## config.mk

```make
export PLATFORM = asap7
export DESIGN_NAME = mips_mc_control
export DESIGN_NICKNAME = d
export VERILOG_FILES = /design/src/rtl/mips_mc_control.sv
export SDC_FILE = /design/constraint.sdc
export NUM_CORES = 1
export LEC_CHECK = 0
export ABC_CLOCK_PERIOD_IN_PS = 250
export BUFFER_PORTS_ARGS = -buffer_cell BUFx2_ASAP7_75t_R
export CAP_MARGIN = 30
export CELL_PAD_IN_SITES_DETAIL_PLACEMENT = 0
export CELL_PAD_IN_SITES_GLOBAL_PLACEMENT = 1
export CORE_MARGIN = 1
export CORE_UTILIZATION = 39
export CORNER = TC
export DETAILED_ROUTE_END_ITERATION = 10
export GPL_ROUTABILITY_DRIVEN = 0
export PLACE_DENSITY = 0.88
export RECOVER_POWER = 50
export SKIP_LAST_GASP = 1
export SYNTH_ARGS = -nofsm -noshare
export SYNTH_HDL_FRONTEND = slang
export SYNTH_SLANG_ARGS = --single-unit
```

## constraint.sdc

```tcl
# times in ps, capacitances in fF
create_clock -name clk -period 250 [get_ports clk]
set_input_delay 12.5 -clock clk [delete_from_list [all_inputs] [get_ports clk]]
set_output_delay 12.5 -clock clk [all_outputs]
set_load 2 [all_outputs]
```

## src/rtl/mips_mc_control.sv

```systemverilog
// Main control FSM for the multicycle MIPS datapath: sequences fetch/decode/execute/memory/writeback.
// Latency: one step per clock; outputs combinational from state (BRANCH pcen also from zero/a_sign).
// Backpressure: none; reset_n low aborts the instruction in flight and masks every enable at once.
module mips_mc_control #(
    parameter logic [4:0] RA_REG = 5'd31
) (
    input  logic       clk,
    input  logic       reset_n,
    input  logic [5:0] opcode,
    input  logic [5:0] funct,
    input  logic [4:0] rt,
    input  logic       zero,
    input  logic       a_sign,
    output logic       pcen,
    output logic       iord,
    output logic       memwrite,
    output logic       irwrite,
    output logic [1:0] regdst,
    output logic [1:0] memtoreg,
    output logic       regwrite,
    output logic       alusrca,
    output logic [1:0] alusrcb,
    output logic       immext,
    output logic [1:0] pcsrc,
    output logic [2:0] alucontrol,
    output logic       illegal,
    output logic       instr_done
);

    // Opcodes
    localparam logic [5:0] OP_RTYPE  = 6'd0;
    localparam logic [5:0] OP_REGIMM = 6'd1;   // BLTZ (rt=0) / BGEZ (rt=1)
    localparam logic [5:0] OP_J      = 6'd2;
    localparam logic [5:0] OP_JAL    = 6'd3;
    localparam logic [5:0] OP_BEQ    = 6'd4;
    localparam logic [5:0] OP_BNE    = 6'd5;
    localparam logic [5:0] OP_ADDI   = 6'd8;
    localparam logic [5:0] OP_ORI    = 6'd13;
    localparam logic [5:0] OP_LW     = 6'd35;
    localparam logic [5:0] OP_SW     = 6'd43;

    // R-type function codes
    localparam logic [5:0] F_JR  = 6'd8;
    localparam logic [5:0] F_ADD = 6'd32;
    localparam logic [5:0] F_SUB = 6'd34;
    localparam logic [5:0] F_AND = 6'd36;
    localparam logic [5:0] F_OR  = 6'd37;
    localparam logic [5:0] F_XOR = 6'd38;
    localparam logic [5:0] F_NOR = 6'd39;
    localparam logic [5:0] F_SLT = 6'd42;

    // ALU control codes
    localparam logic [2:0] ALU_AND = 3'b000;
    localparam logic [2:0] ALU_OR  = 3'b001;
    localparam logic [2:0] ALU_ADD = 3'b010;
    localparam logic [2:0] ALU_XOR = 3'b011;
    localparam logic [2:0] ALU_NOR = 3'b100;
    localparam logic [2:0] ALU_SUB = 3'b110;
    localparam logic [2:0] ALU_SLT = 3'b111;

    // Branch flavour remembered from DECODE so BRANCH never looks at the IR
    localparam logic [1:0] BR_EQ  = 2'd0;
    localparam logic [1:0] BR_NE  = 2'd1;
    localparam logic [1:0] BR_LTZ = 2'd2;
    localparam logic [1:0] BR_GEZ = 2'd3;

    typedef enum logic [3:0] {
        S_FETCH   = 4'd0,
        S_DECODE  = 4'd1,
        S_MEMADR  = 4'd2,
        S_MEMRD   = 4'd3,
        S_MEMWB   = 4'd4,
        S_MEMWR   = 4'd5,
        S_EXECUTE = 4'd6,
        S_ALUWB   = 4'd7,
        S_BRANCH  = 4'd8,
        S_ADDIEX  = 4'd9,
        S_ORIEX   = 4'd10,
        S_IMMWB   = 4'd11,
        S_JUMP    = 4'd12,
        S_JAL     = 4'd13,
        S_JR      = 4'd14,
        S_BAD     = 4'd15
    } state_t;

    // The link register number is hardwired in the datapath behind regdst=2'b10;
    // it is kept here only so the controller documents which register JAL targets.
    logic [4:0] ra_reg_unused;
    assign ra_reg_unused = RA_REG;

    state_t     state_q, state_d;
    logic [1:0] br_kind_q, br_kind_d;
    logic [2:0] alu_op_q, alu_op_d;

    state_t     dec_next;
    logic       dec_illegal;
    logic [1:0] dec_br;
    logic [2:0] dec_alu;

    // State register plus the decode facts captured for later steps
    always_ff @(posedge clk or negedge reset_n) begin
        if (!reset_n) begin
            state_q   <= S_FETCH;
            br_kind_q <= BR_EQ;
            alu_op_q  <= ALU_ADD;
        end else begin
            state_q   <= state_d;
            br_kind_q <= br_kind_d;
            alu_op_q  <= alu_op_d;
        end
    end

    // Instruction decode: dispatch target, legality, branch flavour and R-type ALU op
    always_comb begin
        dec_next    = S_FETCH;
        dec_illegal = 1'b0;
        dec_br      = BR_EQ;
        dec_alu     = ALU_ADD;
        case (opcode)
            OP_LW, OP_SW: dec_next = S_MEMADR;
            OP_RTYPE: begin
                dec_next = S_EXECUTE;
                case (funct)
                    F_JR:    dec_next = S_JR;
                    F_ADD:   dec_alu  = ALU_ADD;
                    F_SUB:   dec_alu  = ALU_SUB;
                    F_AND:   dec_alu  = ALU_AND;
                    F_OR:    dec_alu  = ALU_OR;
                    F_XOR:   dec_alu  = ALU_XOR;
                    F_NOR:   dec_alu  = ALU_NOR;
                    F_SLT:   dec_alu  = ALU_SLT;
                    default: begin
                        dec_next    = S_FETCH;
                        dec_illegal = 1'b1;
                    end
                endcase
            end
            OP_BEQ: begin
                dec_next = S_BRANCH;
                dec_br   = BR_EQ;
            end
            OP_BNE: begin
                dec_next = S_BRANCH;
                dec_br   = BR_NE;
            end
            OP_REGIMM: begin
                if (rt == 5'd0) begin
                    dec_next = S_BRANCH;
                    dec_br   = BR_LTZ;
                end else if (rt == 5'd1) begin
                    dec_next = S_BRANCH;
                    dec_br   = BR_GEZ;
                end else begin
                    dec_illegal = 1'b1;
                end
            end
            OP_ADDI: dec_next = S_ADDIEX;
            OP_ORI:  dec_next = S_ORIEX;
            OP_J:    dec_next = S_JUMP;
            OP_JAL:  dec_next = S_JAL;
            default: dec_illegal = 1'b1;
        endcase
    end

    // Next-state logic; the IR is only consulted in DECODE and MEMADR
    always_comb begin
        state_d   = S_FETCH;
        br_kind_d = br_kind_q;
        alu_op_d  = alu_op_q;
        case (state_q)
            S_FETCH:   state_d = S_DECODE;
            S_DECODE: begin
                state_d   = dec_next;
                br_kind_d = dec_br;
                alu_op_d  = dec_alu;
            end
            S_MEMADR:  state_d = (opcode == OP_LW) ? S_MEMRD : S_MEMWR;
            S_MEMRD:   state_d = S_MEMWB;
            S_EXECUTE: state_d = S_ALUWB;
            S_ADDIEX:  state_d = S_IMMWB;
            S_ORIEX:   state_d = S_IMMWB;
            default:   state_d = S_FETCH;   // final steps and the unused encoding
        endcase
    end

    // Datapath controls per state; enables and pulses are masked while reset is held
    always_comb begin
        pcen       = 1'b0;
        iord       = 1'b0;
        memwrite   = 1'b0;
        irwrite    = 1'b0;
        regdst     = 2'b00;
        memtoreg   = 2'b00;
        regwrite   = 1'b0;
        alusrca    = 1'b0;
        alusrcb    = 2'b00;
        immext     = 1'b0;
        pcsrc      = 2'b00;
        alucontrol = ALU_ADD;
        illegal    = 1'b0;
        instr_done = 1'b0;
        case (state_q)
            S_FETCH: begin
                irwrite = 1'b1;
                alusrcb = 2'b01;
                pcen    = 1'b1;
            end
            S_DECODE: begin
                alusrcb = 2'b11;            // branch target into ALUOut
                illegal = dec_illegal;
            end
            S_MEMADR: begin
                alusrca = 1'b1;
                alusrcb = 2'b10;
            end
            S_MEMRD: iord = 1'b1;
            S_MEMWB: begin
                regwrite   = 1'b1;
                memtoreg   = 2'b01;
                instr_done = 1'b1;
            end
            S_MEMWR: begin
                iord       = 1'b1;
                memwrite   = 1'b1;
                instr_done = 1'b1;
            end
            S_EXECUTE: begin
                alusrca    = 1'b1;
                alucontrol = alu_op_q;
            end
            S_ALUWB: begin
                regwrite   = 1'b1;
                regdst     = 2'b01;
                instr_done = 1'b1;
            end
            S_BRANCH: begin
                alusrca    = 1'b1;
                alucontrol = ALU_SUB;
                pcsrc      = 2'b01;
                instr_done = 1'b1;
                case (br_kind_q)
                    BR_EQ:   pcen = zero;
                    BR_NE:   pcen = ~zero;
                    BR_LTZ:  pcen = a_sign;
                    default: pcen = ~a_sign;
                endcase
            end
            S_ADDIEX: begin
                alusrca = 1'b1;
                alusrcb = 2'b10;
            end
            S_ORIEX: begin
                alusrca    = 1'b1;
                alusrcb    = 2'b10;
                immext     = 1'b1;
                alucontrol = ALU_OR;
            end
            S_IMMWB: begin
                regwrite   = 1'b1;
                instr_done = 1'b1;
            end
            S_JUMP: begin
                pcsrc      = 2'b10;
                pcen       = 1'b1;
                instr_done = 1'b1;
            end
            S_JAL: begin
                // PC already holds PC+4 from FETCH, so the link value is ready this cycle
                pcsrc      = 2'b10;
                pcen       = 1'b1;
                regwrite   = 1'b1;
                regdst     = 2'b10;
                memtoreg   = 2'b10;
                instr_done = 1'b1;
            end
            S_JR: begin
                pcsrc      = 2'b11;
                pcen       = 1'b1;
                instr_done = 1'b1;
            end
            default: ;                     // unused encoding: everything idle
        endcase
        if (!reset_n) begin
            pcen       = 1'b0;
            irwrite    = 1'b0;
            memwrite   = 1'b0;
            regwrite   = 1'b0;
            illegal    = 1'b0;
            instr_done = 1'b0;
        end
    end

endmodule

```

## asap7_excerpts/config.mk

```make
# From asap7/config.mk (excerpt)
# The design's config.mk overrides what is set with ?=.
export DONT_USE_CELLS          = *x1p*_ASAP7* *xp*_ASAP7*
export DONT_USE_CELLS          += SDF* ICG*
export MIN_ROUTING_LAYER       ?= M2
export MIN_CLK_ROUTING_LAYER   ?= M4
export MAX_ROUTING_LAYER       ?= M7
```

## asap7_excerpts/tech.lef

```lef
# From asap7/lef/asap7_tech_1x_201209.lef (excerpt)
LAYER M1
  TYPE ROUTING ;
  DIRECTION VERTICAL ;
  PITCH 0.036 ;
  WIDTH 0.018 ;
END M1
LAYER M2
  TYPE ROUTING ;
  DIRECTION HORIZONTAL ;
  WIDTH 0.018 ;
  PITCH 0.045 0.036 ;
END M2
LAYER M3
  TYPE ROUTING ;
  DIRECTION VERTICAL ;
  PITCH 0.036 ;
  WIDTH 0.018 ;
END M3
LAYER M4
  TYPE ROUTING ;
  DIRECTION HORIZONTAL ;
  PITCH 0.048 ;
  WIDTH 0.024 ;
END M4
LAYER M5
  TYPE ROUTING ;
  DIRECTION VERTICAL ;
  PITCH 0.048 ;
  WIDTH 0.024 ;
END M5
LAYER M6
  TYPE ROUTING ;
  DIRECTION HORIZONTAL ;
  PITCH 0.064 ;
  WIDTH 0.032 ;
END M6
LAYER M7
  TYPE ROUTING ;
  DIRECTION VERTICAL ;
  PITCH 0.064 ;
  WIDTH 0.032 ;
  TYPE ROUTING ;
  DIRECTION VERTICAL ;
END M7
# From asap7/lef/asap7sc7p5t_28_R_1x_220121a.lef (excerpt)
SITE asap7sc7p5t
  CLASS CORE ;
  SIZE 0.054 BY 0.270 ;
END asap7sc7p5t
```

## asap7_excerpts/setRC.tcl

```tcl
# From asap7/setRC.tcl (excerpt)
# kohm/um and fF/um, for estimates until the routed wires are extracted.
set_layer_rc -layer M2 -resistance 4.62311E-02 -capacitance 1.84542E-01
set_layer_rc -layer M3 -resistance 3.63251E-02 -capacitance 1.53955E-01
set_layer_rc -layer M4 -resistance 2.03083E-02 -capacitance 1.89434E-01
set_layer_rc -layer M5 -resistance 1.93005E-02 -capacitance 1.71593E-01
set_layer_rc -layer M6 -resistance 1.18619E-02 -capacitance 1.76146E-01
set_layer_rc -layer M7 -resistance 1.25311E-02 -capacitance 1.47030E-01
set_wire_rc -signal -resistance 3.23151E-02 -capacitance 1.73323E-01
set_wire_rc -clock -resistance 5.13971E-02 -capacitance 1.44549E-01
```

## asap7_excerpts/cells.lib

```liberty
/* An excerpt, not the whole library; the values are those that the flow read. It holds, for a
   selection of cell families, the type with the most instances after synthesis of run 1. Some cells
   of the worst setup path after layout of run 1 are included. Delay tables are given for some arcs
   of that path. Of an arc's conditions, only those that set its delay on the path are kept. Units
   and nominal conditions, the same in each file, are given once. Everything else is left out. */
/* asap7/lib/NLDM/asap7sc7p5t_AO_RVT_TT_nldm_211120.lib.gz */
library (asap7sc7p5t_AO_RVT_TT_nldm_211120) {
  delay_model : table_lookup;
  capacitive_load_unit (1,ff);
  leakage_power_unit : "1pW";
  time_unit : "1ps";
  voltage_unit : "1V";
  nom_temperature : 25;
  nom_voltage : 0.7;
  operating_conditions (PVT_0P7V_25C) {
    process : 1;
    temperature : 25;
    voltage : 0.7;
  }
  cell (AO21x1_ASAP7_75t_R) {
    area : 0.08748;
    leakage_power () {
      value : 121.333;
    }
    pin (Y) {
      direction : output;
      function : "(A1 * A2) + (B)";
    }
    pin (A1) {
      direction : input;
      capacitance : 0.556025;
      rise_capacitance : 0.556025;
      fall_capacitance : 0.547479;
    }
    pin (A2) {
      direction : input;
      capacitance : 0.57002;
      rise_capacitance : 0.57002;
      fall_capacitance : 0.56961;
    }
    pin (B) {
      direction : input;
      capacitance : 0.570737;
      rise_capacitance : 0.56451;
      fall_capacitance : 0.570737;
    }
  }
}
/* asap7/lib/NLDM/asap7sc7p5t_INVBUF_RVT_TT_nldm_220122.lib.gz */
library (asap7sc7p5t_INVBUF_RVT_TT_nldm_211120) {
  lu_table_template (delay_template_7x7_x1) {
    variable_1 : input_net_transition;
    variable_2 : total_output_net_capacitance;
  }
  cell (INVx1_ASAP7_75t_R) {
    area : 0.04374;
    leakage_power () {
      value : 51.1588;
    }
    pin (Y) {
      direction : output;
      function : "!A";
      timing () {
        related_pin : "A";
        timing_sense : negative_unate;
        timing_type : combinational;
        cell_rise (delay_template_7x7_x1) {
          index_1 ("5, 10, 20, 40, 80, 160, 320");
          index_2 ("0.72, 1.44, 2.88, 5.76, 11.52, 23.04, 46.08");
          values ( \
            "6.90715, 9.84125, 15.5755, 26.9756, 49.6911, 95.0852, 185.841", \
            "8.69936, 11.6159, 17.3129, 28.738, 51.4415, 96.774, 187.526", \
            "11.5932, 15.2686, 21.1646, 32.4575, 55.0418, 100.506, 191.151", \
            "15.6899, 20.6986, 28.2361, 39.9619, 62.513, 107.798, 198.791", \
            "21.0838, 28.1233, 38.7407, 54.3196, 77.9532, 123.03, 213.516", \
            "28.5652, 38.3047, 53.061, 74.7708, 106.1, 154.007, 243.749", \
            "38.8422, 52.0426, 72.259, 102.852, 146.785, 210.057, 305.864" \
          );
        }
      }
    }
    pin (A) {
      direction : input;
      capacitance : 0.619928;
      rise_capacitance : 0.619928;
      fall_capacitance : 0.619647;
    }
  }
}
/* asap7/lib/NLDM/asap7sc7p5t_OA_RVT_TT_nldm_211120.lib.gz */
library (asap7sc7p5t_OA_RVT_TT_nldm_211120) {
  lu_table_template (delay_template_7x7_x1) {
    variable_1 : input_net_transition;
    variable_2 : total_output_net_capacitance;
  }
  cell (OAI22x1_ASAP7_75t_R) {
    area : 0.1458;
    pin (Y) {
      direction : output;
      function : "(!A1 * !A2) + (!B1 * !B2)";
      timing () {
        related_pin : "B1";
        timing_sense : negative_unate;
        timing_type : combinational;
        when : "(A1 * A2 * !B2)";
        cell_rise (delay_template_7x7_x1) {
          index_1 ("5, 10, 20, 40, 80, 160, 320");
          index_2 ("0.72, 1.44, 2.88, 5.76, 11.52, 23.04, 46.08");
          values ( \
            "12.1589, 14.997, 20.6218, 31.7974, 54.1219, 98.6756, 187.822", \
            "13.4976, 16.3431, 21.9972, 33.1611, 55.5217, 100.104, 189.222", \
            "16.0716, 18.9829, 24.6691, 35.9012, 58.2005, 102.816, 191.979", \
            "20.0724, 23.5159, 29.8229, 41.0828, 63.6485, 108.322, 197.21", \
            "25.8012, 30.104, 37.6969, 51.0261, 74.3839, 118.89, 208.129", \
            "33.9399, 39.559, 49.408, 65.8228, 93.3456, 140.7, 230.165", \
            "45.9407, 53.0924, 65.8847, 86.9499, 121.151, 178.092, 272.694" \
          );
        }
      }
    }
    pin (A1) {
      direction : input;
      capacitance : 1.07027;
      rise_capacitance : 1.05422;
      fall_capacitance : 1.07027;
    }
    pin (A2) {
      direction : input;
      capacitance : 1.2082;
      rise_capacitance : 1.2082;
      fall_capacitance : 1.20629;
    }
    pin (B1) {
      direction : input;
      capacitance : 0.978748;
      rise_capacitance : 0.977069;
      fall_capacitance : 0.978748;
    }
    pin (B2) {
      direction : input;
      capacitance : 1.12179;
      rise_capacitance : 1.12179;
      fall_capacitance : 1.1063;
    }
  }
}
/* asap7/lib/NLDM/asap7sc7p5t_SIMPLE_RVT_TT_nldm_211120.lib.gz */
library (asap7sc7p5t_SIMPLE_RVT_TT_nldm_211120) {
  cell (AND2x2_ASAP7_75t_R) {
    area : 0.08748;
    leakage_power () {
      value : 149.786;
    }
    pin (Y) {
      direction : output;
      function : "(A * B)";
    }
    pin (A) {
      direction : input;
      capacitance : 0.483326;
      rise_capacitance : 0.483326;
      fall_capacitance : 0.470103;
    }
    pin (B) {
      direction : input;
      capacitance : 0.526322;
      rise_capacitance : 0.526025;
      fall_capacitance : 0.526322;
    }
  }
}
```

== Word-level counts from Yosys, hierarchy flattened ==
Index checks and enable logic that the tools add are counted.

* Bitwise gates (word level): 2
* Reductions and logical operators: 17
* Mux-type cells: 36
* Equality and inequality tests: 34

{| class="wikitable"
|+ Operator list
! operator !! count
|-
| 6-bit equality test, second input constant || 9
|-
| 4-bit one-hot mux with 8 select lines || 1
|-
| 4-bit equality test, second input constant || 7
|-
| 4-bit one-hot mux with 6 select lines || 1
|-
| 8-bit OR reduction || 3
|-
| 6-bit by 4-bit equality test with 1-bit output, second input constant || 3
|-
| 3-bit one-hot mux with 6 select lines || 1
|-
| 1-bit two-way mux || 17
|-
| 4-bit by 3-bit equality test with 1-bit output, second input constant || 4
|-
| 6-bit by 2-bit equality test with 1-bit output, second input constant || 2
|-
| 6-bit by 3-bit equality test with 1-bit output, second input constant || 2
|-
| 2-bit one-hot mux with 2 select lines || 3
|-
| 2-bit one-hot mux with 3 select lines || 2
|-
| 2-bit OR reduction || 5
|-
| 3-bit one-hot mux with 3 select lines || 1
|-
| 4-bit by 2-bit equality test with 1-bit output, second input constant || 2
|-
| 4-bit two-way mux || 2
|-
| 4-bit one-hot mux with 2 select lines || 1
|-
| 4-bit OR reduction || 2
|-
| 7-bit OR reduction || 1
|-
| 6-bit by 1-bit equality test with 1-bit output, second input constant || 1
|-
| 6-bit logical NOT || 1
|-
| 3-bit two-way mux || 2
|-
| 1-bit one-hot mux with 3 select lines || 2
|-
| 12 further kinds || 14
|}

* Output and inout port bits: 20
* Bits in registers: 9
* Logic and storage cells: 92
* Bits of input ports: 21

== Longest topological paths before layout ==
Gate-level depths: netlist of run 1.

* Depth after elaboration: 6
* Gate-level depth with buffers: 6
* Mapped depth without buffers: 5

== Least setup slack after synthesis of run 1 ==
No wires, ideal clock.

* Path type: reg-to-reg
* From: register state_q[2]
* To: register br_kind_q[0]
* Data arrival time: 208.3 ps
* Buffers on the path: 1
* Setup slack: 22.6 ps
* Cell stages (with the launch flop): 6
* Data required time: 231.0 ps
* Library setup time: 19.0 ps
* Cells stage by stage: DFFASRHQNx1 -> BUFx6f -> AND4x1 -> AND3x1 -> AND4x1 -> AO21x1

* Longest elaborated chain between the ends: 1

{| class="wikitable"
|+ RTL lines
! what !! line !! text
|-
| start, declared || 91 || <nowiki>state_t state_q, state_d;</nowiki>
|-
| start signal, assigned || 107 || <nowiki>state_q <= state_d;</nowiki>
|-
| 4-bit by 1-bit equality test with 1-bit output || 170 || <nowiki>case (state_q)</nowiki>
|-
| end signal, assigned || 108 || <nowiki>br_kind_q <= br_kind_d;</nowiki>
|-
| end, declared || 92 || <nowiki>logic [1:0] br_kind_q, br_kind_d;</nowiki>
|}

Every way passes these cells.
A chain may end at the register's enable or synchronous reset.

== Final worst setup path of run 1 ==
* From: register state_q[0]
* To: output port illegal

* Longest elaborated chain between the ends: 3

{| class="wikitable"
|+ RTL lines
! what !! line !! text
|-
| 4-bit by 1-bit equality test with 1-bit output || 202 || <nowiki>case (state_q)</nowiki>
|-
| 1-bit two-way mux || 202 ||
|-
| 1-bit two-way mux || 283 || <nowiki>if (!reset_n) begin</nowiki>
|-
| end, declared || 26 || <nowiki>output logic illegal,</nowiki>
|}

Every way passes these cells.

== Use of the excerpt's cells after synthesis of run 1 ==
{| class="wikitable"
|+ Instances and area
! cell type !! count !! area (um^2)
|-
| INVx1 || 20 || 0.875
|-
| AO21x1 || 15 || 1.312
|-
| AND2x2 || 12 || 1.050
|-
| OAI22x1 || 2 || 0.292
|-
| types not in the excerpt (30) || 111 || 14.055
|-
| total || 160 || 17.583
|}

== Slew, load and delay along the final worst setup path of run 1 ==
With extracted wires. A load is pins plus wire; the timer also models wire resistance, so a delay can differ from the table's value at that load.

* Path type: reg-to-output
* Clock arrival at the launching flip-flop: 38.6 ps

{| class="wikitable"
|+ Arc by arc
! cell type !! arc !! edges !! wire delay to the input (ps) !! input transition (ps) !! load (fF) !! cell delay (ps) !! arrival at the output (ps)
|-
| DFFASRHQNx1 || CLK -> QN || rise -> fall || 0.0 || 17.8 || 1.94 || 65.6 || 104.2
|-
| INVx1 || A -> Y || fall -> rise || 0.1 || 32.0 || 1.47 || 18.7 || 123.0
|-
| AND4x2 || D -> Y || rise -> rise || 0.1 || 21.4 || 1.85 || 39.9 || 162.9
|-
| NAND2x1 || B -> Y || rise -> fall || 0.2 || 18.8 || 1.51 || 12.9 || 176.0
|-
| OR4x2 || B -> Y || fall -> fall || 0.2 || 16.6 || 1.07 || 44.4 || 220.5
|-
| OAI22x1 || B1 -> Y || fall -> rise || 0.1 || 15.4 || 0.71 || 14.9 || 235.5
|-
| BUFx3 || A -> Y || rise -> rise || 0.1 || 20.8 || 2.15 || 21.7 || 257.3
|}

* Data arrival time: 257.4 ps
* Data required time: 237.5 ps
* Setup slack: -19.9 ps

==> results.py, run 1 <==
metrics = {
    "sta": {
        "fmax_mhz": 3700,
        "layout_min_cycle_time_ps": 270,
        "clock-skew-final_ps": 2.70,
        "final_max_slew_violation_count": 0,
        "timing.final.crit_share_pct": 108,
        "rsz0062_at_grt": "true",
        "timing_worst_slew_pin_value_ps": 48.8,
        "hold_slack_final_ps": 4.54,
        "timing.final.setup_violations": 6,
        "hold_violations": 0,
        "post-route-worst-setup-slack_ps": -19.9,
        "maxSlewHeadroom_pct": 84.8,
    },
    "detailed_routing": {
        "drt_iter0_drc": 22,
        "drtPass1Iterations": 4,
        "route.antenna.remaining_nets": 0,
        "number_of_vias_after_detailed_routing": 1763,
        "route.detailed.vias_per_inst": 6.25,
        "detail_route.drc_violations": 0,
        "routed_wl_um": 435,
        "detail_route.wl_per_cell_um": 1.54,
    },
    "floorplanning": {
        "die_area_um2": 75.9,
        "floorplan.die.width_um": 8.71,
        "initial_utilization_pct": 40.9,
        "rows": 24,
        "top_level_ports": 41,
        "floorplan.die.height_um": 8.71,
        "fp.coreArea_um2": 43.0,
    },
    "layout": {
        "post_layout_nonfiller_instances": 282,
        "num_antenna_cells": 0,
        "synth_to_final_area_change_pct": 48.1,
        "layout.core_utilization_pct": 60.5,
        "finalNetCount": 256,
        "drive_above_1_share_pct": 51.3,
    },
    "clock_network": {
        "cts_sinks": 9,
        "ctsRootBufferMaster": "BUFx2_ASAP7_75t_R",
        "cts_made_buffers": 3,
        "cts_tree": "built",
        "clkLatencyLatePin_ps": 39,
        "clock_tree.htree_level_count": 1,
        "largest_buffer_count_on_any_clock_path": 2,
        "clk_transition_reported_paths_ps": 18,
    },
    "grt": {
        "grt_max_degree": 12,
        "first_pass_grt_wire_length_um": 689,
        "grt.total_usage_pct": 6.82,
        "grt_pass1_vias": 1666,
        "grt_overflow": 0,
    },
    "worst_setup_path": {
        "critical_path.max_fanout": 2,
        "required_ps": 238,
        "crit_type": "reg2out",
        "setup.worst_path.start_class": "flop",
        "setup.worst_path.end_class": "output pin",
        "timing.critical_path.arrival_ps": 257,
    },
    "status": {
        "violations": "negative setup slack",
        "run_status": "complete, but fails checks",
    },
    "synthesis": {
        "yosysWarnings": 1,
        "synth.ff_latch_count": 9,
        "synth_cell_types": 34,
        "primary_ff_master_synth": "DFFASRHQNx1_ASAP7_75t_R",
        "ys_async_sr_fraction_pct": 100,
        "post_synthesis_area_per_instance_um2": 0.110,
        "seq_area_frac_synth_pct": 19.4,
        "netlist_instances": 160,
        "synth_area_um2": 17.6,
    },
    "pwr": {
        "leakage_nw": 26.6,
        "power_density_nw_per_um2": 17000,
        "ir_drop_mv": 3.73,
    },
    "placed_design": {
        "place.port_buffers": 40,
        "hpwlAfterDp_um": 315,
        "placed_cells_incl_taps": 252,
        "place_ws_ps": 11.7,
    },
    "flow_run": {
        "max-cap-violations": 0,
    },
    "min_path": {
        "hold_path_class": "in2async",
    },
}
cell families after synthesis:
logic type               after synthesis  share of synthesized area, %
adder cells (fa/ha/maj)                1                         0.746
other                                  1                         0.249
AND/OR/NAND/NOR                       72                          39.2
XOR/XNOR                               5                          4.56
buffers and inverters                 33                          11.9
flip-flops                             9                          19.4
AO/OA/AOI/OAI                         39                          24.0
state kept, by name, summed over array words and instances, names as in the netlist:
register and flops:
br_kind_q 2, alu_op_q 3, state_q 4
power by group:
group	internal, mW	switching (mW)	leakage [nW]	total, mW
sequential	0.0396	0.00572	1.38	0.0453
clock	0.0161	0.0142	0.273	0.0304
combinational	0.208	0.159	24.9	0.367
stage by stage:
stage	total power, mW	TNS [ps]	area (um2)
3_5_place_dp	0.291	0	21.9
6_report	0.443	-83.1	26.0
5_1_grt	0.457	-135	26.0
4_1_cts	0.373	-40.5	24.2
3_3_place_gp	0.291	0	21.9
2_1_floorplan	0.245	0	17.9
worst max-delay path, cell delays in order (launching register included):
cell                     delay [ps]
DFFASRHQNx1_ASAP7_75t_R          66
INVx1_ASAP7_75t_R                19
AND4x2_ASAP7_75t_R               40
NAND2x1_ASAP7_75t_R              13
OR4x2_ASAP7_75t_R                44
OAI22x1_ASAP7_75t_R              15
BUFx3_ASAP7_75t_R                22
area by class of cell:
class	instances	area, um2
Tap cell	48	1.40
Multi-Input combinational cell	117	12.5
Inverter	21	0.977
Timing Repair Buffer	74	7.10
Fill cell	234	17.0
Tie cell	9	0.394
Clock buffer	4	0.292
Sequential cell	9	3.41
cell usage in the layout (no fill, tap or decap), types with 2 or more instances in the layout:
cell | Yosys | layout
AND3x1_ASAP7_75t_R | 11 | 10
BUFx2_ASAP7_75t_R | 7 | 41
TIEHIx1_ASAP7_75t_R | 1 | 9
AO32x1_ASAP7_75t_R | 3 | 3
OAI22x1_ASAP7_75t_R | 2 | 2
XOR2x2_ASAP7_75t_R | 2 | 2
AOI21x1_ASAP7_75t_R | 4 | 4
DFFASRHQNx1_ASAP7_75t_R | 9 | 9
AND5x1_ASAP7_75t_R | 5 | 4
BUFx3_ASAP7_75t_R | 1 | 21
INVx1_ASAP7_75t_R | 20 | 19
OR3x1_ASAP7_75t_R | 5 | 5
OR2x2_ASAP7_75t_R | 3 | 3
XNOR2x2_ASAP7_75t_R | 3 | 3
OA21x2_ASAP7_75t_R | 7 | 7
BUFx6f_ASAP7_75t_R | 3 | 14
OAI21x1_ASAP7_75t_R | 2 | 2
AO21x1_ASAP7_75t_R | 15 | 15
OR5x1_ASAP7_75t_R | 2 | 2
AND4x1_ASAP7_75t_R | 8 | 7
NOR2x1_ASAP7_75t_R | 11 | 10
OR4x2_ASAP7_75t_R | 3 | 3
OA211x2_ASAP7_75t_R | 2 | 2
NOR3x1_ASAP7_75t_R | 2 | 2
AND2x2_ASAP7_75t_R | 12 | 11
BUFx12f_ASAP7_75t_R | 0 | 2
OR4x1_ASAP7_75t_R | 3 | 3
NAND2x1_ASAP7_75t_R | 7 | 7
layer usage:
metal / wire length, um / share of wire (%) / global-route usage [%] / vias up
M1: - / - / - / 706
M2: 153 / 35 / 13.2 / 950
M3: 228 / 52 / 15.1 / 89
M4: 33 / 7.6 / 1.45 / 18
M5: 20 / 4.6 / 3.09 / 0
M6: 0 / 0 / 0 / 0
M7: 0 / 0 / 0 / -
what timing repair did:
action                                  CTS  global route
gates cloned                              1             0
endpoints found under the setup margin    9            14
pin swaps                                 4            12
setup buffers                            13             8
hold buffers                              4             0
resized for setup                        18            25
endpoints found under the hold margin    10             0
Yosys cell counts (all sizes together), types with 5 or more instances:
| library cell | count | area share [%] |
|---|---|---|
| INV | 21 | 5.3 |
| AO21 | 16 | 8.0 |
| AND2 | 12 | 6.0 |
| BUF | 12 | 6.6 |
| AND3 | 11 | 5.5 |
| NOR2 | 11 | 5.5 |
| DFFASRHQN | 9 | 19 |
| AND4 | 8 | 4.6 |
| NAND2 | 7 | 3.5 |
| OA21 | 7 | 4.1 |
| OR4 | 6 | 3.7 |
| AND5 | 5 | 3.3 |
| OR3 | 5 | 2.5 |
path summary, 6_finish.rpt:
| kind | startpoint | to | slack, ps | cells after the start |
|---|---|---|---|---|
| setup / recovery | state_q[0] | illegal | -20 | 6 |
| hold / removal | reset_n | alu_op_q[1] | 5 | 3 |
| setup reg to reg | state_q[0] | state_q[3] | -18 | 7 |
| hold reg to reg | alu_op_q[1] | alu_op_q[1] | 59 | 1 |
| max in group asynchronous | reset_n | alu_op_q[0] | 194 | 4 |
| min in group clk | rt[0] | br_kind_q[0] | 11 | 3 |
Power figures use the tool's default switching activity.
==> run 2: changes to the inputs <==
--- a/config.mk
+++ b/config.mk
@@ -6,17 +6,18 @@
 export NUM_CORES = 1
 export LEC_CHECK = 0
 export ABC_CLOCK_PERIOD_IN_PS = 250
-export BUFFER_PORTS_ARGS = -buffer_cell BUFx2_ASAP7_75t_R
+export BUFFER_PORTS_ARGS = -buffer_cell BUFx4_ASAP7_75t_R
 export CAP_MARGIN = 30
 export CELL_PAD_IN_SITES_DETAIL_PLACEMENT = 0
 export CELL_PAD_IN_SITES_GLOBAL_PLACEMENT = 1
 export CORE_MARGIN = 1
 export CORE_UTILIZATION = 39
 export CORNER = TC
+export CTS_CLUSTER_SIZE = 10
 export DETAILED_ROUTE_END_ITERATION = 10
 export GPL_ROUTABILITY_DRIVEN = 0
 export PLACE_DENSITY = 0.88
-export RECOVER_POWER = 50
+export RECOVER_POWER = 25
 export SKIP_LAST_GASP = 1
 export SYNTH_ARGS = -nofsm -noshare
 export SYNTH_HDL_FRONTEND = slang
==> run 2 against run 1 <==
Effect of this change: the flow finishes with violations (negative hold slack, negative setup slack); utilization rose by 0.78 points; via count down 4.3%; die area did not move; worst setup slack worse by 1.3 ps; sequential cell count stayed put; clock-buffer cell count unchanged; critical path depth unchanged; critical endpoint unchanged; largest cell class unchanged; largest power group unchanged.
==> results.py, run 2 (synthesis results as in run 1) <==
metrics = {
    "status": {
        "run_status": "complete, but fails checks",
        "violations": "negative hold slack, negative setup slack",
    },
    "detailed_routing": {
        "detail_route.wl_per_cell_um": 1.53,
        "route.antenna.remaining_nets": 0,
        "drt_iter0_drc": 27,
        "detail_route.drc_violations": 0,
        "route.detailed.vias_per_inst": 6.16,
        "number_of_vias_after_detailed_routing": 1687,
        "routed_wl_um": 419,
        "drtPass1Iterations": 2,
    },
    "layout": {
        "num_antenna_cells": 0,
        "synth_to_final_area_change_pct": 50.0,
        "finalInstanceArea_um2": 26.4,
        "drive_above_1_share_pct": 49.1,
        "post_layout_nonfiller_instances": 274,
        "finalNetCount": 248,
        "registers.top_by_ff_count": "state_q",
        "layout.cells.most_common_list": "BUFx4_ASAP7_75t_R, INVx1_ASAP7_75t_R, AO21x1_ASAP7_75t_R, NOR2x1_ASAP7_75t_R, BUFx3_ASAP7_75t_R",
        "layout_top_registers": "state_q (4), alu_op_q (3), br_kind_q (2)",
        "mostFrequentLayoutCell": "BUFx4_ASAP7_75t_R",
        "largest_register_ffs": 4,
    },
    "min_path": {
        "hold_path_class": "in2async",
    },
    "flow_run": {
        "max-cap-violations": 0,
    },
    "floorplanning": {
        "floorplan.die.height_um": 8.71,
        "fp.coreArea_um2": 43.0,
        "initial_utilization_pct": 40.9,
        "floorplan.die.width_um": 8.71,
        "rows": 24,
        "die_area_um2": 75.9,
        "top_level_ports": 41,
    },
    "sta": {
        "timing.final.setup_violations": 10,
        "fmax_mhz": 3690,
        "hold_slack_final_ps": -0.333,
        "hold_violations": 2,
        "post-route-worst-setup-slack_ps": -21.2,
        "final_max_slew_violation_count": 0,
        "timing.final.crit_share_pct": 108,
        "layout_min_cycle_time_ps": 271,
        "clock-skew-final_ps": 2.59,
        "timing_worst_slew_pin_value_ps": 44.6,
        "maxSlewHeadroom_pct": 86.1,
        "rsz0062_at_grt": "true",
    },
    "pwr": {
        "leakage_nw": 26.9,
        "power_density_nw_per_um2": 17300,
        "ir_drop_mv": 4.73,
    },
    "grt": {
        "grt_overflow": 0,
        "layer_carrying_the_most_global_route_usage": "M3",
        "grt_util_m3_pct": 14.0,
        "first_pass_grt_wire_length_um": 649,
        "grt_util_m2_pct": 12.6,
        "grt_pass1_vias": 1625,
        "grt.total_usage_pct": 6.27,
        "grt_max_degree": 20,
        "grt.m4_usage_pct": 1.23,
    },
    "clock_network": {
        "clk_transition_reported_paths_ps": 18,
        "clock_tree.htree_level_count": 1,
        "largest_buffer_count_on_any_clock_path": 2,
        "cts_sinks": 9,
        "cts_tree": "built",
        "cts_made_buffers": 3,
        "ctsRootBufferMaster": "BUFx2_ASAP7_75t_R",
        "clkLatencyLatePin_ps": 38,
    },
    "worst_setup_path": {
        "setup.worst_path.start_class": "flop",
        "regToRegStartpoint": "state_q[0]",
        "setup.worst_path.end_class": "output pin",
        "worst_r2r_path_depth": 7,
        "timing.critical_path.arrival_ps": 259,
        "required_ps": 238,
        "crit_type": "reg2out",
        "regToRegEndpoint": "state_q[3]",
        "critical_path.max_fanout": 2,
        "setup.reg_to_reg.worst_slack_ps": -20,
    },
    "placed_design": {
        "hpwlAfterDp_um": 321,
        "place.port_buffers": 40,
        "placed_cells_incl_taps": 251,
        "placedInstanceArea_um2": 22.9,
    },
}
[run 2: changes by cell type in the layout (fill, tap and decap cells not counted), sizes merged]
cell	delta
BUF	-8
[run 2: per-layer routing]
metal	vias up	routed length, um
M4	17	31
M5	0	14
M7	-	0
M6	0	0
M3	79	219
M1	690	-
M2	901	153
[run 2: report_power, final]
part	switching [mW]	internal, mW	total, mW
clock network	0.0142	0.0162	0.0303
registers	0.00521	0.0396	0.0448
logic	0.157	0.224	0.381
total	0.177	0.279	0.456
[run 2: how the worst max path moves through the flow]
stage / start / to / slack (ps) / depth (start not counted)
final: state_q[0] / illegal / -21 / 6
after global routing: state_q[0] / illegal / -29 / 6
after CTS: state_q[0] / illegal / -21 / 6
after detailed placement: state_q[0] / state_q[3] / 13 / 5
after global placement: state_q[0] / illegal / 15 / 6
after floorplan: state_q[2] / br_kind_q[0] / 23 / 5
[run 2: repair_timing]
item | in CTS | in global routing
hold endpoints to repair | 9 | 0
setup endpoints to repair | 10 | 14
gates resized for setup | 9 | 27
pin swaps | 3 | 7
hold buffers | 1 | 0
gates cloned | 0 | 1
setup buffers | 5 | 12
[run 2: layout make-up]
cell class	count	area, um2
Fill cell	258	16.7
Multi-Input combinational cell	117	12.5
Timing Repair Buffer	66	7.39
Sequential cell	9	3.41
Tap cell	48	1.40
Inverter	21	0.962
Tie cell	9	0.394
Clock buffer	4	0.292
[run 2: worst max-delay path, cell delays in order, from the launching register on]
cell and delay (ps):
DFFASRHQNx1_ASAP7_75t_R 66, INVx1_ASAP7_75t_R 18, AND4x2_ASAP7_75t_R 40, NAND2x1_ASAP7_75t_R 13, OR4x2_ASAP7_75t_R 44, OAI22x1_ASAP7_75t_R 17, BUFx4f_ASAP7_75t_R 22
[run 2: metrics by stage]
step | util, % | worst slack, ps | total power, mW | setup TNS, ps
3_3_place_gp | 53.3 | 15.2 | 0.305 | 0
3_5_place_dp | 53.3 | 12.5 | 0.308 | 0
5_1_grt | 61.3 | -28.8 | 0.472 | -209
6_report | 61.3 | -21.2 | 0.456 | -134
2_1_floorplan | - | 22.6 | 0.245 | 0
4_1_cts | 55.6 | -20.6 | 0.361 | -106
==> run 3: changes to the inputs <==
--- a/config.mk
+++ b/config.mk
@@ -5,19 +5,20 @@
 export SDC_FILE = /design/constraint.sdc
 export NUM_CORES = 1
 export LEC_CHECK = 0
-export ABC_CLOCK_PERIOD_IN_PS = 250
+export ABC_CLOCK_PERIOD_IN_PS = 320
 export BUFFER_PORTS_ARGS = -buffer_cell BUFx4_ASAP7_75t_R
 export CAP_MARGIN = 30
 export CELL_PAD_IN_SITES_DETAIL_PLACEMENT = 0
 export CELL_PAD_IN_SITES_GLOBAL_PLACEMENT = 1
 export CORE_MARGIN = 1
-export CORE_UTILIZATION = 39
+export CORE_UTILIZATION = 42
 export CORNER = TC
 export CTS_CLUSTER_SIZE = 10
 export DETAILED_ROUTE_END_ITERATION = 10
 export GPL_ROUTABILITY_DRIVEN = 0
-export PLACE_DENSITY = 0.88
+export PLACE_DENSITY = 0.93
 export RECOVER_POWER = 25
+export SKIP_CTS_REPAIR_TIMING = 1
 export SKIP_LAST_GASP = 1
 export SYNTH_ARGS = -nofsm -noshare
 export SYNTH_HDL_FRONTEND = slang
==> constraint.sdc (replaced) <==
# times in ps, capacitances in fF
create_clock -name clk -period 320 [get_ports clk]
set_input_delay 16 -clock clk [delete_from_list [all_inputs] [get_ports clk]]
set_output_delay 16 -clock clk [all_outputs]
set_load 2 [all_outputs]
==> run 3 against run 2 <==
Effect of this change: power is 43% lower; critical path type unchanged; critical path depth stayed put; sequential share of layout area is 1.8 points higher; clock power is 21% lower; final area is 12% lower; the run now ends clean.
==> results.py, run 3 (synthesis results as in run 1) <==
metrics = {
    "pwr": {
        "combinational_group_share_of_total_power_pct": 77.6,
        "seqPwrFrac_pct": 13.2,
        "netSwitchingPower_mw": 0.115,
        "power_frac_clock_pct": 9.2,
        "ir_drop_mv": 4.03,
        "power.switching_fraction_pct": 44.5,
        "leakage_nw": 21.3,
        "power_density_nw_per_um2": 11200,
        "internal_power_mw": 0.144,
    },
    "floorplanning": {
        "floorplan.die.width_um": 8.47,
        "die_area_um2": 71.7,
        "floorplan.die.height_um": 8.47,
        "initial_utilization_pct": 44.1,
        "fp.coreArea_um2": 39.9,
        "rows": 23,
        "top_level_ports": 41,
    },
    "detailed_routing": {
        "drt_iter0_drc": 22,
        "route.antenna.remaining_nets": 0,
        "detail_route.drc_violations": 0,
        "detail_route.wl_per_cell_um": 1.52,
        "routed_wl_um": 386,
        "route.detailed.vias_per_inst": 6.30,
        "drtPass1Iterations": 3,
        "number_of_vias_after_detailed_routing": 1601,
    },
    "status": {
        "run_status": "finished clean",
    },
    "sta": {
        "rsz0062_at_grt": "false",
        "timing_worst_slew_pin_value_ps": 48.0,
        "final_max_slew_violation_count": 0,
        "post-route-worst-setup-slack_ps": 28.1,
        "hold_violations": 0,
        "fmax_mhz": 3430,
        "setup-tns-final_ps": 0,
        "layout_min_cycle_time_ps": 292,
        "timing.final.setup_violations": 0,
        "maxSlewHeadroom_pct": 85.0,
        "timing.final.crit_share_pct": 91.2,
        "clock-skew-final_ps": 2.64,
    },
    "clock_network": {
        "cts_made_buffers": 3,
        "cts_tree": "built",
        "clkLatencyLatePin_ps": 39,
        "clock_tree.htree_level_count": 1,
        "cts_sinks": 9,
        "largest_buffer_count_on_any_clock_path": 2,
        "ctsRootBufferMaster": "BUFx2_ASAP7_75t_R",
        "clk_transition_reported_paths_ps": 18,
    },
    "min_path": {
        "hold_critical_path_depth": 2,
        "hold_path_class": "in2reg",
        "timing.hold.worst.start": "rt[0]",
        "hold_worst_path_end": "br_kind_q[0]",
    },
    "placed_design": {
        "place.port_buffers": 40,
        "place_ws_ps": 74.5,
        "hpwlAfterDp_um": 327,
    },
    "grt": {
        "grt_pass1_vias": 1515,
        "grt_overflow": 0,
        "grt_max_degree": 20,
        "first_pass_grt_wire_length_um": 637,
        "grt.total_usage_pct": 6.93,
    },
    "worst_setup_path": {
        "required_ps": 304,
        "crit_type": "reg2out",
        "setup.reg_to_reg.worst_slack_ps": 74,
        "timing.critical_path.slowest_stage_cell": "DFFASRHQNx1_ASAP7_75t_R",
        "path_delay_family": "simple AND/OR/NAND/NOR gates",
        "worst_r2r_path_depth": 5,
        "worstPathBufferInverterCount": 2,
        "timing.critical_path.slowest_cell_delay_ps": 63,
        "setup.worst_path.start_class": "flop",
        "setup.worst_path.end_class": "output pin",
        "worstPathCellList": "INVx1, AND4x1, NAND2x1, OR4x2, OAI22x1, BUFx4",
        "regToRegStartpoint": "state_q[0]",
        "critical_path.max_fanout": 4,
        "regToRegEndpoint": "br_kind_q[0]",
        "timing.critical_path.arrival_ps": 276,
    },
    "flow_run": {
        "max-cap-violations": 0,
    },
    "layout": {
        "mostFrequentLayoutCell": "BUFx4_ASAP7_75t_R",
        "finalNetCount": 230,
        "registers.top_by_ff_count": "state_q",
        "layout.cells.most_common_list": "BUFx4_ASAP7_75t_R, INVx1_ASAP7_75t_R, AO21x1_ASAP7_75t_R, AND2x2_ASAP7_75t_R",
        "drive_above_1_share_pct": 42.8,
        "synth_to_final_area_change_pct": 31.8,
        "largest_register_ffs": 4,
        "layout_top_registers": "state_q (4), alu_op_q (3), br_kind_q (2)",
        "num_antenna_cells": 0,
    },
}
## run 3: power by group through the flow
stage,registers [mW],logic (mW),clock network [mW]
floorplan,0.0340,0.157,0
global route,0.0345,0.212,0.0248
finish,0.0342,0.201,0.0239
global placement,0.0347,0.199,0
CTS,0.0343,0.202,0.0240
detailed placement,0.0349,0.202,0
## run 3: how the worst max path moves through the flow
stage                    start      endpoint  cells after the start
floorplan           state_q[2]  br_kind_q[0]                      5
global placement    state_q[0]       illegal                      6
detailed placement  state_q[0]       illegal                      6
CTS                 state_q[0]       illegal                      6
global route        state_q[0]       illegal                      6
finish              state_q[0]       illegal                      6
## run 3: final cells by class
| class | count | area (um2) |
|---|---|---|
| Tap cell | 46 | 1.34 |
| Tie cell | 9 | 0.394 |
| Clock buffer | 4 | 0.292 |
| Fill cell | 248 | 16.7 |
| Sequential cell | 9 | 3.41 |
| Timing Repair Buffer | 48 | 4.75 |
| Multi-Input combinational cell | 117 | 12.0 |
| Inverter | 21 | 0.933 |
## run 3: metrics by stage
| stage | power (mW) | cells | area (um2) | util, % | hold WS (ps) |
|---|---|---|---|---|---|
| 3_5_place_dp | 0.237 | 248 | 22.7 | 57.0 | 22.6 |
| 2_1_floorplan | 0.191 | 168 | 17.9 | - | -10.7 |
| 6_report | 0.259 | 254 | 23.2 | 58.1 | 4.80 |
| 5_1_grt | 0.271 | 254 | 23.2 | 58.1 | 3.32 |
| 4_1_cts | 0.261 | 252 | 23.0 | 57.7 | -22.0 |
| 3_3_place_gp | 0.234 | 248 | 22.7 | 57.0 | 22.5 |
## run 3: routing by layer
metal	wire, um	vias up	GRT usage, %
M7	0	-	0
M6	0	0	0
M5	19	0	3.15
M4	43	17	1.98
M3	190	84	14.9
M2	133	846	13.6
M1	-	654	-
